[config.mk]
export PLATFORM = ihp-sg13g2
export DESIGN_NAME = dm_store_unit
export DESIGN_NICKNAME = d
export VERILOG_FILES = /design/src/rtl/dm_store_unit.sv
export SDC_FILE = /design/constraint.sdc
export NUM_CORES = 1
export LEC_CHECK = 0
export ABC_AREA = 1
export ABC_CLOCK_PERIOD_IN_PS = 1100
export BUFFER_PORTS_ARGS = -buffer_cell sg13g2_buf_2
export CAP_MARGIN = 20
export CORE_MARGIN = 24
export CORE_UTILIZATION = 43
export CTS_BUF_LIST = sg13g2_buf_16
export DETAILED_ROUTE_END_ITERATION = 10
export HOLD_SLACK_MARGIN = 0.03
export PLACE_DENSITY = 0.78
export REMOVE_ABC_BUFFERS = 1
export SLEW_MARGIN = 15
export SYNTH_ARGS = -nofsm -noshare
export SYNTH_HDL_FRONTEND = slang
export SYNTH_SLANG_ARGS = --single-unit
export TNS_END_PERCENT = 10
[constraint.sdc]
create_clock -name clk -period 1.1 [get_ports clk]
set_input_delay 0.11 -clock clk [delete_from_list [all_inputs] [get_ports clk]]
set_output_delay 0.11 -clock clk [all_outputs]
set_load 0.005 [all_outputs]
[src/rtl/dm_store_unit.sv]
// dm_store_unit: write-side companion of the data-memory load extender.
// Accepts sw/sb/sh store requests and drives a word-wide synchronous memory
// that has no byte enables. Full-word stores are written directly. Byte and
// halfword stores read the word, merge the target lane and write it back.
// Misaligned or reserved requests raise a one-cycle misalign_err pulse and
// never touch the memory.
//
// Optional build macro DM_STORE_FWD_EN: keeps a copy of the last written word
// so that a sub-word store to that same word skips the read and merge steps.
//
// Handshake: a request is consumed on a rising edge where req_valid and
// req_ready are both high. req_ready is high only in IDLE. A requester that
// sees req_ready low must hold req_valid and its payload stable until the
// request is consumed.
module dm_store_unit #(
    parameter int WA_W = 30
) (
    input  logic            clk,
    input  logic            rst_n,
    input  logic            req_valid,
    output logic            req_ready,
    input  logic [1:0]      req_op,
    input  logic [31:0]     req_addr,
    input  logic [31:0]     req_wdata,
    output logic [WA_W-1:0] mem_addr,
    output logic            mem_rd_en,
    input  logic [31:0]     mem_rdata,
    output logic            mem_wr_en,
    output logic [31:0]     mem_wdata,
    output logic            busy,
    output logic            misalign_err
);

    localparam logic [1:0] OP_SW = 2'b00;
    localparam logic [1:0] OP_SB = 2'b01;
    localparam logic [1:0] OP_SH = 2'b10;

    typedef enum logic [1:0] {
        IDLE  = 2'b00,
        READ  = 2'b01,
        MERGE = 2'b10,
        WRITE = 2'b11
    } state_t;

    state_t          state;
    logic [1:0]      op_q;
    logic [1:0]      lane_q;
    logic [31:0]     wdata_q;

    logic            req_legal;
    logic [WA_W-1:0] req_word;
    logic            fwd_hit;
    logic [31:0]     fwd_base;

    assign req_word  = req_addr[WA_W+1:2];
    assign req_ready = (state == IDLE);
    assign busy      = (state != IDLE);

    // Replace only the addressed byte/halfword lane of base with store data.
    function automatic logic [31:0] merge_lane(
        input logic [31:0] base,
        input logic [1:0]  op,
        input logic [1:0]  lane,
        input logic [31:0] wdata
    );
        logic [31:0] merged;
        merged = base;
        if (op == OP_SB) begin
            case (lane)
                2'd0:    merged[7:0]   = wdata[7:0];
                2'd1:    merged[15:8]  = wdata[7:0];
                2'd2:    merged[23:16] = wdata[7:0];
                default: merged[31:24] = wdata[7:0];
            endcase
        end else if (op == OP_SH) begin
            if (lane[1]) merged[31:16] = wdata[15:0];
            else         merged[15:0]  = wdata[15:0];
        end
        return merged;
    endfunction

    // Alignment rules: sw word-aligned, sh halfword-aligned, sb any, op 11 never.
    always_comb begin
        req_legal = 1'b0;
        case (req_op)
            OP_SW:   req_legal = (req_addr[1:0] == 2'b00);
            OP_SB:   req_legal = 1'b1;
            OP_SH:   req_legal = (req_addr[0] == 1'b0);
            default: req_legal = 1'b0;
        endcase
    end

`ifdef DM_STORE_FWD_EN
    logic [WA_W-1:0] held_addr;
    logic [31:0]     held_data;
    logic            held_valid;

    // Remember the last word written; this unit is the only memory writer,
    // so the copy always matches the memory contents.
    always_ff @(posedge clk or negedge rst_n) begin
        if (!rst_n) begin
            held_valid <= 1'b0;
            held_addr  <= '0;
            held_data  <= 32'h0;
        end else if (mem_wr_en) begin
            held_valid <= 1'b1;
            held_addr  <= mem_addr;
            held_data  <= mem_wdata;
        end
    end

    assign fwd_hit  = held_valid && (held_addr == req_word) && (req_op != OP_SW);
    assign fwd_base = held_data;
`else
    assign fwd_hit  = 1'b0;
    assign fwd_base = 32'h0;
`endif

    // Store sequencer: IDLE -> (READ -> MERGE ->) WRITE -> IDLE, strobes registered.
    always_ff @(posedge clk or negedge rst_n) begin
        if (!rst_n) begin
            state        <= IDLE;
            op_q         <= 2'b00;
            lane_q       <= 2'b00;
            wdata_q      <= 32'h0;
            mem_addr     <= '0;
            mem_wdata    <= 32'h0;
            mem_rd_en    <= 1'b0;
            mem_wr_en    <= 1'b0;
            misalign_err <= 1'b0;
        end else begin
            mem_rd_en    <= 1'b0;
            mem_wr_en    <= 1'b0;
            misalign_err <= 1'b0;
            case (state)
                IDLE: begin
                    if (req_valid) begin
                        if (!req_legal) begin
                            misalign_err <= 1'b1;
                        end else begin
                            mem_addr <= req_word;
                            op_q     <= req_op;
                            lane_q   <= req_addr[1:0];
                            wdata_q  <= req_wdata;
                            if (req_op == OP_SW) begin
                                mem_wdata <= req_wdata;
                                mem_wr_en <= 1'b1;
                                state     <= WRITE;
                            end else if (fwd_hit) begin
                                mem_wdata <= merge_lane(fwd_base, req_op, req_addr[1:0], req_wdata);
                                mem_wr_en <= 1'b1;
                                state     <= WRITE;
                            end else begin
                                mem_rd_en <= 1'b1;
                                state     <= READ;
                            end
                        end
                    end
                end
                READ: begin
                    // Memory returns the word during the MERGE cycle.
                    state <= MERGE;
                end
                MERGE: begin
                    mem_wdata <= merge_lane(mem_rdata, op_q, lane_q, wdata_q);
                    mem_wr_en <= 1'b1;
                    state     <= WRITE;
                end
                WRITE: begin
                    state <= IDLE;
                end
                default: begin
                    state <= IDLE;
                end
            endcase
        end
    end

endmodule
; Yosys cells after proc, flatten, opt, wreduce, memory -nomap -nowiden
; Cells that the tools add are included.
[op_classes]
bitwise_logic = 1
n_shift = 0
mul = 0
div = 0
eq_ne = 12
addsub = 0
reduce_logical = 10
magnitude_cmp = 0
muxes = 28
[ops]
columns = cell, count
row1 = 2-to-1 mux 32 bit, 5
row2 = one-hot mux 32 bit (2 select lines), 1
row3 = 2-to-1 mux 16 bit, 2
row4 = 2-to-1 mux 8 bit, 4
row5 = equality test 2 bit (second input constant), 5
row6 = 2-to-1 mux 1 bit, 10
row7 = equality test 2 x 1 -> 1 bit (second input constant), 4
row8 = zero test 2 bit, 4
row9 = one-hot mux 2 bit (4 select lines), 1
row10 = 2-to-1 mux 2 bit, 3
row11 = != test 2 x 1 -> 1 bit (second input constant), 2
row12 = AND reduction 4 bit, 1
row13 = nonzero test 2 bit, 2
row14 = one-hot mux 1 bit (3 select lines), 1
row15 = AND reduction 3 bit, 1
row16 = OR reduction 3 bit, 1
row17 = != test 2 bit (second input constant), 1
row18 = one-hot mux 1 bit (2 select lines), 1
row19 = AND reduction 2 bit, 1
row20 = NOT 1 bit, 1
[word_totals]
romBits = 0
output_inout_bits = 67
reg_bits = 87
ram_bits = 0
memories = 0
in_bits = 101
latchBits = 0
wordCells = 60

; Longest topological paths before layout
; Gate-level depths: netlist (run 1).
[depth]
ltp_word = 5
depth_mapped = 11
ltp_nobuf = 10

; Least setup slack after synthesis (run 1)
; No wires, ideal clock.
[synth_path]
path_kind = reg2reg
startpoint = register state[1]
endpoint = register mem_wdata[14]
setup_slack_ns = 0.124
path_buffers = 3
path_stages_with_launch = 10
required_ns = 0.983
synth_period_minus_slack_ns = 0.976
arrival_ns = 0.859
cell_sequence = dfrbpq_1 -> buf_8 -> nor2_2 -> o21ai_1 -> nand2b_1 -> a21oi_2 -> buf_8 -> buf_16 -> nand2_2 -> nand2_2
[synth_between]
elab_chain_cells = 3
elab_cells_between_ends = 8
cone_classes = eq/ne (4) / mux (1) / reduce/logical (3)
[synth_lines]
columns = element, line_no
row1 = "start, declared", 45  ; state_t state;
row2 = "start signal, assigned", 122  ; state <= IDLE;
row3 = "start signal, assigned", 148  ; state <= WRITE;
row4 = "start signal, assigned", 152  ; state <= WRITE;
row5 = zero test 2 bit (*), n/a
row6 = via req_ready, 21  ; output logic req_ready,
row7 = != test 2 x 1 -> 1 bit (no source line) (tied with other cells), n/a
row8 = AND reduction 4 bit (no source line), n/a
row9 = "end signal, assigned", 146  ; mem_wdata <= req_wdata;
row10 = "end signal, assigned", 150  ; mem_wdata <= merge_lane(fwd_base, req_op, req_addr[1:0], req_wdata);
row11 = "end signal, assigned", 165  ; mem_wdata <= merge_lane(mem_rdata, op_q, lane_q, wdata_q);
row12 = "end, declared", 29  ; output logic [31:0] mem_wdata,
; The timed path passes the listed nets; every way through them passes the cells marked *.
; A chain may end at the register's enable or synchronous reset.

; Worst setup path in the final report (run 1)
[layout_path]
startpoint = register state[0]
endpoint = register misalign_err
[layout_between]
elab_chain_cells = 2
[layout_lines]
columns = element, line_no
row1 = zero test 2 bit, 135  ; case (state)
row2 = 2-to-1 mux 1 bit, 135
row3 = "end signal, assigned", 130  ; misalign_err <= 1'b0;
row4 = "end signal, assigned", 134  ; misalign_err <= 1'b0;
row5 = "end signal, assigned", 139  ; misalign_err <= 1'b1;
row6 = "end, declared", 31  ; output logic misalign_err
; Every way passes these cells.

==> impl_results.md, run 1 <==
* Antenna violations before repair at 0
* Drt initial violations at 297
* R2R depth at 10
* Crit path kind: reg2reg
* Worst path cell trace: nor2_2, inv_2, nor2_2, buf_1, buf_1, buf_1, buf_1, buf_1, buf_1, nor2b_1
* Final Hold Viols at 0
* Drt via density at 5.30
* Reg2reg start: state[0]$_DFFE_PN0P_
* Vias in the first global route at 4,560
* Clk root buf: buf_16
* GRT Residual Overflow at 0
* Setup crit end: misalign_err$_DFF_PN0_
* Die height at roughly 190 um
* Vias at 4,515
* Inserted Diodes at 0
* Crit path max fanout at 5
* Final core utilization at 0.593
* CP delay by family, top: buffers and inverters
* Setup crit end kind: flip-flop
* Max Fclk at 949 MHz
* Slew @ Worst Pin at roughly 0.24 ns
* CP bufs+invs at 7
* Worst path max stage delay at 0.19 ns
* Final slew viol count at 0
* Critical path arrival at 1.15 ns
* Tmin final at roughly 1.1 ns
* Status: finished with violations
* RR Endpoint: misalign_err$_DFF_PN0_
* Post-synthesis cell count at slightly below 600
* Routed wire length at 21.5 mm
* ANT nets after route at 0
* Final nets at around 950
* Worst path required time at 1.20 ns
* Synthesized area per cell at 15.2 um2
* Iteration count of the initial detailed-routing pass at 6
* Post-synthesis cell type count at 21
* Seq/Total Area, Yosys at 0.480
* R2r setup slk at approximately 0.046 ns
* Number of buffers created by CTS at 17
* Critical path launch point type: flip-flop
* Pleak at 603 nW
* Setup violators final at 0
* Largest vdd supply drop at 27.8 mV
* Later-pin clock latency in the skew report at roughly 0.22 ns
* Cell Area, Synth at 8870 um2
* Reg clk slew, reported paths at 0.02 ns
* CTS tree: done
* Yosys warnings at 1
* CTS sink count at 87
* Stages on worst setup path at 10
* Fill cells at ~1,100
* # Taps at 0
* Horiz. Die Dim at 192 um
* RD Place Congestion at 0.565
* CP max stage cell: dfrbpq_2
* IO buf count at approximately 170
* Core Box Area at 20,100 um2
* Most frequent CP cell: buf_1
* Multi-input logic area at 3830 um2
* Gr usage total at 0.0770
* Global-route wire length before repair at 31.3 mm
* Share of cells above drive strength 1 at 0.354
* RSZ-0062 raised after global routing: true
* Crit. Startpoint: state[0]$_DFFE_PN0P_
* DR WL/cell at ~25 um
* Max-cap violations at 0
* CTS HTree Levels at 4
* Starting Density at 0.442
* Max-fanout violation count at 1
* Cell row count at 37
* Worst slew margin at 0.905
* Largest net degree at the start of global routing at 17
* Synth Register Bits at 87
* Post-route DRC at 0
* Final worst-path cycle share at 0.958
* Hold WC Path Type: in2reg
* Die Area at 36,700 um2
* TNS Setup at 0 ns
* Max clock buf depth at 2
* Num ports at 168
* Skew final at around 0.0084 ns
* Hpwl dp at 17.2 mm
* Failing checks: fanout limit
* Area occupied by registers at 4270 um2
* Cell Pwr Density at 1360 nW/um2
* Area growth, synth to finish at 34.1%
-- synth_stat cells --
library cell,instances,area (um2)
nor2_1,73,530
o21ai_1,9,81.6
inv_1,42,229
inv_2,3,21.8
mux2_1,34,617
a21oi_2,1,14.5
dfrbpq_1,87,4260
buf_1,3,21.8
buf_16,3,136
nand2b_1,2,18.1
nand3_1,68,617
nor2b_1,2,18.1
nand2_1,147,1070
inv_4,2,21.8
buf_8,7,165
nand2_2,56,610
buf_4,8,116
and2_1,2,18.1
buf_2,8,72.6
a21oi_1,20,181
nor2_2,5,54.4
-- worst reg2reg max path, stage delays in order (launching register included) --
cell      delay [ns]
dfrbpq_2        0.19
nor2_2          0.12
inv_2           0.06
nor2_2          0.07
buf_1           0.07
buf_1           0.07
buf_1           0.07
buf_1           0.07
buf_1           0.07
buf_1           0.06
nor2b_1         0.08
-- cells in the final DEF (no fill, tap or decap), drive strengths merged --
cell type,Yosys,routed
buf,29,290
nand2,203,203
dfrbpq,87,87
nor2,78,78
nand3,68,68
inv,47,56
mux2,34,34
a21oi,21,21
o21ai,9,9
nand2b,2,2
and2,2,2
nor2b,2,2
-- per-layer routing --
metal / GRT usage / wire length [um] / vias to the layer above
Metal5: 0 / 7 / -
Metal4: 0 / 483 / 2
Metal3: 0.132 / 10100 / 101
Metal2: 0.181 / 10900 / 1966
Metal1: - / - / 2446
-- power breakdown --
group | switching (mW) | internal [mW] | total, mW
clock | 1.02 | 2.25 | 3.27
combinational | 3.03 | 2.97 | 6.00
sequential | 0.510 | 6.42 | 6.93
total | 4.56 | 11.6 | 16.2
-- layout make-up --
| class | count | share of cell area |
|---|---|---|
| multi-input cells | 419 | 0.322 |
| repair buffers | 273 | 0.227 |
| inverters | 47 | 0.0229 |
| clock inverters | 9 | 0.00412 |
| flip-flops and latches | 87 | 0.359 |
| clock buffers | 17 | 0.0648 |
-- cells by family (layout without fill, tap and decap cells) --
| group | after synthesis | count (layout) | synth area share |
|---|---|---|---|
| DFF | 87 | 87 | 0.480 |
| AOI/OAI and AO/OA | 30 | 30 | 0.0313 |
| and+or+nand+nor | 355 | 355 | 0.330 |
| muxes | 34 | 34 | 0.0695 |
| buffers and inverters | 76 | 346 | 0.0883 |
-- how the worst min path moves through the flow --
| stage | start | endpoint | slack (ns) | depth (start not counted) |
|---|---|---|---|---|
| after floorplan | rst_n | lane_q[0]$_DFFE_PN0P_ | 0.21 | 0 |
| after global placement | mem_wdata[11]$_DFFE_PN0P_ | mem_wdata[11]$_DFFE_PN0P_ | 0.28 | 2 |
| after detailed placement | mem_wdata[13]$_DFFE_PN0P_ | mem_wdata[13]$_DFFE_PN0P_ | 0.28 | 2 |
| after CTS | req_addr[6] | mem_addr[4]$_DFFE_PN0P_ | 0.05 | 2 |
| after global routing | req_addr[6] | mem_addr[4]$_DFFE_PN0P_ | 0.05 | 2 |
| final | req_addr[6] | mem_addr[4]$_DFFE_PN0P_ | 0.08 | 2 |
-- through the flow --
step | instance area (um2) | cells | hold WS, ns | setup WS [ns] | total power, mW
floorplan | 8360 | 553 | 0.207 | -0.520 | 9.84
global placement | 10700 | 800 | 0.280 | -0.00321 | 12.6
detailed placement | 10700 | 800 | 0.284 | -0.0468 | 12.7
CTS | 11600 | 828 | 0.0547 | 0.00117 | 16.1
global route | 11900 | 852 | 0.0498 | -0.0793 | 17.2
finish | 11900 | 852 | 0.0843 | 0.0464 | 16.2
-- sequential cells by signal, summed over array words and instances, names as in the netlist --
name,flops
mem_rd_en,1
mem_wdata,32
misalign_err,1
mem_addr,30
mem_wr_en,1
lane_q,2
wdata_q,16
op_q,2
state,2
-- timing repair --
action                                  4_1_cts  5_1_grt
hold buffers                                  0        0
resized for setup                             4       18
setup buffers                                 2       25
pin swaps                                     1       10
endpoints found under the setup margin       31       75
Note: power is estimated with default switching activity, not from simulation.
==> run 2, diff against run 1 <==
--- a/config.mk
+++ b/config.mk
@@ -5,7 +5,6 @@
 export SDC_FILE = /design/constraint.sdc
 export NUM_CORES = 1
 export LEC_CHECK = 0
-export ABC_AREA = 1
 export ABC_CLOCK_PERIOD_IN_PS = 1100
 export BUFFER_PORTS_ARGS = -buffer_cell sg13g2_buf_2
 export CAP_MARGIN = 20
==> impl_results.md, run 2 <==
* Synthesized area per cell at 19.2 um2 (+26%)
* Crit path kind: reg2reg
* Pleak at 626 nW (+3.9%)
* Num ports at 168 (unchanged)
* Final slew viol count at 0 (unchanged)
* TNS Setup at -0.0426 ns (-0.0426 ns)
* Simple-Gate Fraction of Synth Area at 0.211 (-0.120)
* Cell Area, Synth at 8820 um2 (-0.61%)
* Drt initial violations at 276 (-7.1%)
* Number of buffers created by CTS at 17 (unchanged)
* Critical path launch point type: flip-flop
* Placed cells at 669 (-16%)
* Flop pwr share at 0.445 (+0.017)
* Final Hold Viols at 0 (unchanged)
* Fill cells at 1,031 (-4.4%)
* Gr usage total at 0.0853 (+0.00825)
* Max clock buf depth at 2 (unchanged)
* Post-synthesis cell type count at 32 (+52%)
* Post-route DRC at 0 (unchanged)
* RSZ-0062 raised after global routing: true
* Internal power at 11.7 mW (+0.70%)
* Compound-Gate Fraction of Synth Area at 0.115 (+0.0833)
* Clk root buf: buf_16
* Top post-synthesis cells by area: dfrbpq_1 (48%), mux2_1 (10%), o21ai_1 (6.8%)
* CTS HTree Levels at 4 (unchanged)
* CTS tree: done
* Hold WC Path Type: in2reg
* Global-route wire length before repair at 34.2 mm (+9.2%)
* Post-synth top area share at 0.483 (+0.00297)
* Status: finished with violations
* Gate power share at 0.354 (-0.016)
* Setup violators final at 2 (+2)
* GRT Residual Overflow at 0 (unchanged)
* Routed wire length at 23.6 mm (+9.6%)
* IO buf count at 167 (unchanged)
* DR WL/cell at 33.7 um (+34%)
* Core Box Area at 20,000 um2 (-0.33%)
* Critical path arrival at 1.22 ns (+0.07 ns)
* Seq/Total Area, Yosys at 0.483 (+0.00297)
* Skew final at 0.00401 ns (-0.00435 ns)
* Setup crit end kind: flip-flop
* Largest vdd supply drop at 32.1 mV (+16%)
* Drt via density at 6.11 (+15%)
* Failing checks: fanout limit, setup timing
* Max-cap violations at 0 (unchanged)
* Vias in the first global route at 4,695 (+3.0%)
* Max reg flops at 32 (unchanged)
* Post-synthesis cell count at 460 (-21%)
* Post-synthesis mux area share at 0.103 (+0.0334)
* Yosys warnings at 1 (unchanged)
* Cell Area, Placed at 10,500 um2 (-2.6%)
* Worst slew margin at 0.897 (-0.00779)
* Final non-filler cell total at 699 (-18%)
* CTS sink count at 87 (unchanged)
* Most flop-heavy register: mem_wdata
* RD Place Congestion at 0.569 (+0.69%)
* Most frequent cells in the layout: buf_2 (177), dfrbpq_1 (84), o21ai_1 (66)
* Commonest non-fill, non-tap cell in the layout: buf_2
* # Taps at 0 (unchanged)
* ANT nets after route at 0 (unchanged)
* Post-synthesis xor/xnor area fraction at 0 (unchanged)
* Final instance area at 11,500 um2 (-3.2%)
* Area leader, netlist: dfrbpq_1
* Vias at 4,271 (-5.4%)
* Top Registers: mem_wdata x32, mem_addr x30, wdata_q x16
* Inserted Diodes at 0 (unchanged)
* Top_reg_cell synth: dfrbpq_1
* Top post-synthesis cells by count: dfrbpq_1 (87), o21ai_1 (66), mux2_1 (50)
* Hold WS at 0.0846 ns (+0.000300 ns)
* Final nets at 793 (-16%)
* Cell row count at 37 (unchanged)
* Die Area at 36,600 um2 (-0.46%)
* Later-pin clock latency in the skew report at 0.21 ns (about the same)
* Area growth, synth to finish at 30.7%
* Final worst-path cycle share at 1.02 (+0.0641)
* Max Fclk at 890 MHz (-6.3%)
* Iteration count of the initial detailed-routing pass at 4 (-2)
* Largest net degree at the start of global routing at 17 (unchanged)
* Cell Pwr Density at 1410 nW/um2 (+3.7%)
* Setup ws final at -0.0242 ns (-0.0706 ns)
* Max-fanout violation count at 1 (unchanged)
* Hold_buf cts at 0 (unchanged)
* Worst path required time at 1.20 ns (about the same)
* Clock network power share at 0.201 (about the same)
* Tmin final at 1.12 ns (+0.0706 ns)
* Slew @ Worst Pin at 0.259 ns (+0.0195 ns)
* Reg clk slew, reported paths at 0.02 ns (about the same)
* Synth Register Bits at 87 (unchanged)
* Crit path max fanout at 5 (unchanged)
* Switching Fraction at 0.279 (-0.00201)
* Share of cells above drive strength 1 at 0.395 (+0.0404)
* Antenna violations before repair at 0 (unchanged)
* Hpwl dp at 19.0 mm (+11%)
* Most common cell in the synthesized netlist: dfrbpq_1
* Starting Density at 0.441 (-0.00124)
* Psw at 4.55 mW (-0.30%)
* Die height at 191 um (-0.23%)
* Horiz. Die Dim at 191 um (-0.23%)
* Largest family of logic cells by synthesized area: simple AND/OR/NAND/NOR gates
-- run 2: cell types whose count changed after synthesis, sizes merged, moves of 22 or more --
cell,before,now
nand3,68,14
inv,47,21
o21ai,9,66
nand2,203,3
nor2,78,8
nor2b,2,24
nor4,0,32
nand2b,2,29
-- run 2: power by group through the flow --
| stage | Clock [mW] | Combinational (mW) | Sequential (mW) |
|---|---|---|---|
| 2_1_floorplan | 0 | 2.71 | 7.32 |
| 3_3_place_gp | 0 | 5.26 | 7.18 |
| 3_5_place_dp | 0 | 5.37 | 7.23 |
| 4_1_cts | 3.32 | 5.44 | 7.24 |
| 5_1_grt | 3.44 | 6.25 | 7.39 |
| 6_report | 3.27 | 5.76 | 7.25 |
-- run 2: layer usage --
metal	up-vias	GRT usage	wire, um
Metal2	1945	0.191	10800
Metal5	-	0	1
Metal4	2	0.00465	975
Metal1	2198	-	-
Metal3	126	0.150	11800
-- run 2: cells by family after synthesis --
| family | after synthesis |
|---|---|
| flops | 87 |
| compound gates | 98 |
| mux | 50 |
| simple gates | 163 |
| buf+inv | 62 |
-- run 2: critical path: stages, from the launching register on --
cell and delay [ns]:
dfrbpq_1 0.18, buf_4 0.09, nand2b_1 0.13, a21o_2 0.20, a221oi_1 0.26, or3_1 0.15
-- run 2: layout make-up --
type,instances,area [um2],share of cell area
sequential,87,4270,0.370
multi-input combinational,311,3850,0.334
timing repair buffer,254,2450,0.212
clock buffer,17,771,0.0669
inverter,21,136,0.0118
clock inverter,9,49.0,0.00425
-- run 2: what timing repair did --
action,CTS,global route
gates resized for setup,8,28
cloned,0,0
pin swaps,0,9
setup buffers,0,4
endpoints found under the hold margin,0,0
setup endpoints to repair,31,62
-- run 2: stage by stage --
stage / total power [mW] / setup WS, ns / utilization
2_1_floorplan: 10.0 / -1.02 / -
3_3_place_gp: 12.4 / -0.0191 / 0.523
3_5_place_dp: 12.6 / -0.0556 / 0.523
4_1_cts: 16.0 / -0.00713 / 0.566
5_1_grt: 17.1 / -0.0660 / 0.576
6_report: 16.3 / -0.0242 / 0.576
-- run 2: path summary, 6_finish.rpt --
| path | slack [ns] | cells past startpoint | to | from |
|---|---|---|---|---|
| min in group asynchronous | 0.20 | 2 | mem_addr[4]$_DFFE_PN0P_ | rst_n |
| max reg2reg | -0.02 | 5 | mem_wdata[28]$_DFFE_PN0P_ | op_q[0]$_DFFE_PN0P_ |
| max in group asynchronous | 0.58 | 3 | mem_wdata[18]$_DFFE_PN0P_ | rst_n |
| max | -0.02 | 5 | mem_wdata[28]$_DFFE_PN0P_ | op_q[0]$_DFFE_PN0P_ |
| min | 0.08 | 2 | mem_addr[19]$_DFFE_PN0P_ | req_addr[21] |
| min reg2reg | 0.30 | 2 | mem_wdata[8]$_DFFE_PN0P_ | mem_wdata[8]$_DFFE_PN0P_ |
==> run 3, diff against run 2 <==
--- a/config.mk
+++ b/config.mk
@@ -14,8 +14,6 @@
 export DETAILED_ROUTE_END_ITERATION = 10
 export HOLD_SLACK_MARGIN = 0.03
 export PLACE_DENSITY = 0.78
-export REMOVE_ABC_BUFFERS = 1
-export SLEW_MARGIN = 15
 export SYNTH_ARGS = -nofsm -noshare
 export SYNTH_HDL_FRONTEND = slang
 export SYNTH_SLANG_ARGS = --single-unit
==> impl_results.md, run 3 (synthesis results as in run 2) <==
* Status: finished with violations
* Failing checks: fanout limit
* Starting Density at 0.441 (unchanged)
* Internal power at 11.7 mW (+0.17%)
* Worst path cell trace: buf_2, nand2b_2, a21o_2, buf_1, a221oi_1, or3_1
* Commonest non-fill, non-tap cell in the layout: buf_2
* Area growth, synth to finish at 33.2%
* Stages on worst setup path at 6 (+1)
* Setup crit end: mem_wdata[25]$_DFFE_PN0P_
* Clk root buf: buf_16
* RD Place Congestion at 0.585 (+2.9%)
* Core Box Area at 20,000 um2 (unchanged)
* Global-route wire length before repair at 34.4 mm (+0.72%)
* CP delay by family, top: compound AO/OA/AOI/OAI gates
* Drt initial violations at 323 (+17%)
* Top Registers: mem_wdata x32, mem_addr x30, wdata_q x16
* Max Fclk at 920 MHz (+3.5%)
* Crit path kind: reg2reg
* DR WL/cell at 32.9 um (-2.4%)
* Hold path cells at 3 (+1)
* Crit. Startpoint: op_q[0]$_DFFE_PN0P_
* Critical path arrival at 1.19 ns (-0.03 ns)
* Max-cap violations at 0 (unchanged)
* Max reg flops at 32 (unchanged)
* Largest net degree at the start of global routing at 17 (unchanged)
* Switching Fraction at 0.279 (about the same)
* Vias at 4,503 (+5.4%)
* Clock network power share at 0.201 (about the same)
* Fill cells at 1,005 (-2.5%)
* Psw at 4.55 mW (+0.17%)
* CTS sink count at 87 (unchanged)
* Slew @ Worst Pin at 0.247 ns (-0.0115 ns)
* CTS tree: done
* Flop pwr share at 0.446 (about the same)
* CTS HTree Levels at 4 (unchanged)
* Tmin final at 1.09 ns (-0.0378 ns)
* Synth Net Count at 561
* Final Hold Viols at 0 (unchanged)
* R2r setup slk at 0.01 ns (+0.04 ns)
* Final core utilization at 0.587 (+0.0111)
* Die Area at 36,600 um2 (unchanged)
* CP bufs+invs at 2 (+1)
* Gr usage total at 0.0843 (-0.000966)
* Inserted Diodes at 0 (unchanged)
* Reg2reg start: op_q[0]$_DFFE_PN0P_
* Setup crit end kind: flip-flop
* Reg clk slew, reported paths at 0.02 ns (about the same)
* Worst path max stage delay at 0.20 ns (-0.06 ns)
* RSZ-0062 raised after global routing: true
* Vias in the first global route at 4,719 (+0.51%)
* Post-route DRC at 0 (unchanged)
* Hold_buf cts at 0 (unchanged)
* Drt via density at 6.27 (+2.6%)
* Largest vdd supply drop at 16.6 mV (-48%)
* Hpwl dp at 19.1 mm (+0.72%)
* IO buf count at 167 (unchanged)
* Critical path launch point type: flip-flop
* Final slew viol count at 0 (unchanged)
* R2R depth at 6 (+1)
* Later-pin clock latency in the skew report at 0.22 ns (about the same)
* Most frequent cells in the layout: buf_2 (189), dfrbpq_1 (85), o21ai_1 (66)
* Hold WC Path Type: in2reg
* Cell Pwr Density at 1390 nW/um2 (-1.7%)
* Antenna violations before repair at 0 (unchanged)
* Setup violators final at 0 (-2)
* Most flop-heavy register: mem_wdata
* Routed wire length at 23.6 mm (+0.25%)
* Gate power share at 0.354 (about the same)
* Number of buffers created by CTS at 17 (unchanged)
* CP max stage cell: a21o_2
* Skew final at 0.00864 ns (+0.00463 ns)
* Horiz. Die Dim at 191 um (unchanged)
* Share of cells above drive strength 1 at 0.394 (-0.000699)
* Worst slew margin at 0.901 (+0.00459)
* Pleak at 621 nW (-0.85%)
* Cell row count at 37 (unchanged)
* TNS Setup at 0 ns (+0.0426 ns)
* Max clock buf depth at 2 (unchanged)
* RR Endpoint: mem_wdata[25]$_DFFE_PN0P_
* Crit path max fanout at 8 (+3)
* # Taps at 0 (unchanged)
* Final worst-path cycle share at 0.988 (-0.0343)
* Worst path required time at 1.20 ns (about the same)
* GRT Residual Overflow at 0 (unchanged)
* Final nets at 812 (+2.4%)
* Iteration count of the initial detailed-routing pass at 5 (+1)
* Num ports at 168 (unchanged)
* Die height at 191 um (unchanged)
* Max-fanout violation count at 1 (unchanged)
* ANT nets after route at 0 (unchanged)
## run 3: cell count changes in the layout (fill, tap and decap cells not counted), moves of 3 or more
cell and change:
buf_1 +10, nor2b_1 +3, buf_4 -6, nor2b_2 -3, buf_2 +12
## run 3: metal layers
metal   track usage  share of wire  up-vias  wire (um)
Metal5            0              0        -          0
Metal4     0.000979          0.044        0       1030
Metal3        0.137           0.46      155      10900
Metal2        0.207           0.49     2099      11700
Metal1            -              -     2249          -
## run 3: how the worst min path moves through the flow
stage	slack, ns	from	endpoint
after global placement	0.28	mem_wdata[8]$_DFFE_PN0P_	mem_wdata[8]$_DFFE_PN0P_
after floorplan	0.20	req_valid	mem_rd_en$_DFF_PN0_
after CTS	0.07	req_addr[18]	mem_addr[16]$_DFFE_PN0P_
after detailed placement	0.29	mem_wdata[12]$_DFFE_PN0P_	mem_wdata[12]$_DFFE_PN0P_
after global routing	0.07	req_addr[27]	mem_addr[25]$_DFFE_PN0P_
final	0.09	mem_rdata[22]	mem_wdata[22]$_DFFE_PN0P_
## run 3: layout make-up
type                    count  area, um2  share of cell area
inverters                  21        136              0.0116
multi-input cells         311       3870               0.329
flip-flops and latches     87       4270               0.363
clock inverters             9       49.0             0.00417
repair buffers            273       2650               0.226
clock buffers              17        771              0.0657
## run 3: timing repair
action | in CTS | in global routing
resized for setup | 8 | 27
setup endpoints to repair | 41 | 63
pin swaps | 0 | 10
setup buffers | 2 | 11
gates cloned | 0 | 0
## run 3: power by group through the flow
stage          clock network (mW)  registers [mW]  logic [mW]
2_1_floorplan                   0            7.02        3.37
3_3_place_gp                    0            7.21        5.23
3_5_place_dp                    0            7.28        5.39
4_1_cts                      3.30            7.26        5.49
5_1_grt                      3.42            7.40        6.29
6_report                     3.27            7.27        5.76
## run 3: worst min-delay path, delay by kind of cell
kind	cells	cell delay [ns]
AND/OR/NAND/NOR	2	0.09
buffers and inverters	1	0.06
## run 3: through the flow
step | std cells | hold slack [ns] | setup WS, ns | total power, mW | cell area [um2]
floorplan | 460 | 0.203 | 0.139 | 10.4 | 8820
global placement | 678 | 0.284 | -0.0102 | 12.4 | 10600
detailed placement | 679 | 0.288 | -0.199 | 12.7 | 10600
CTS | 707 | 0.0676 | -0.0149 | 16.0 | 11500
global route | 718 | 0.0696 | -0.0453 | 17.1 | 11700
finish | 718 | 0.0858 | 0.0136 | 16.3 | 11700
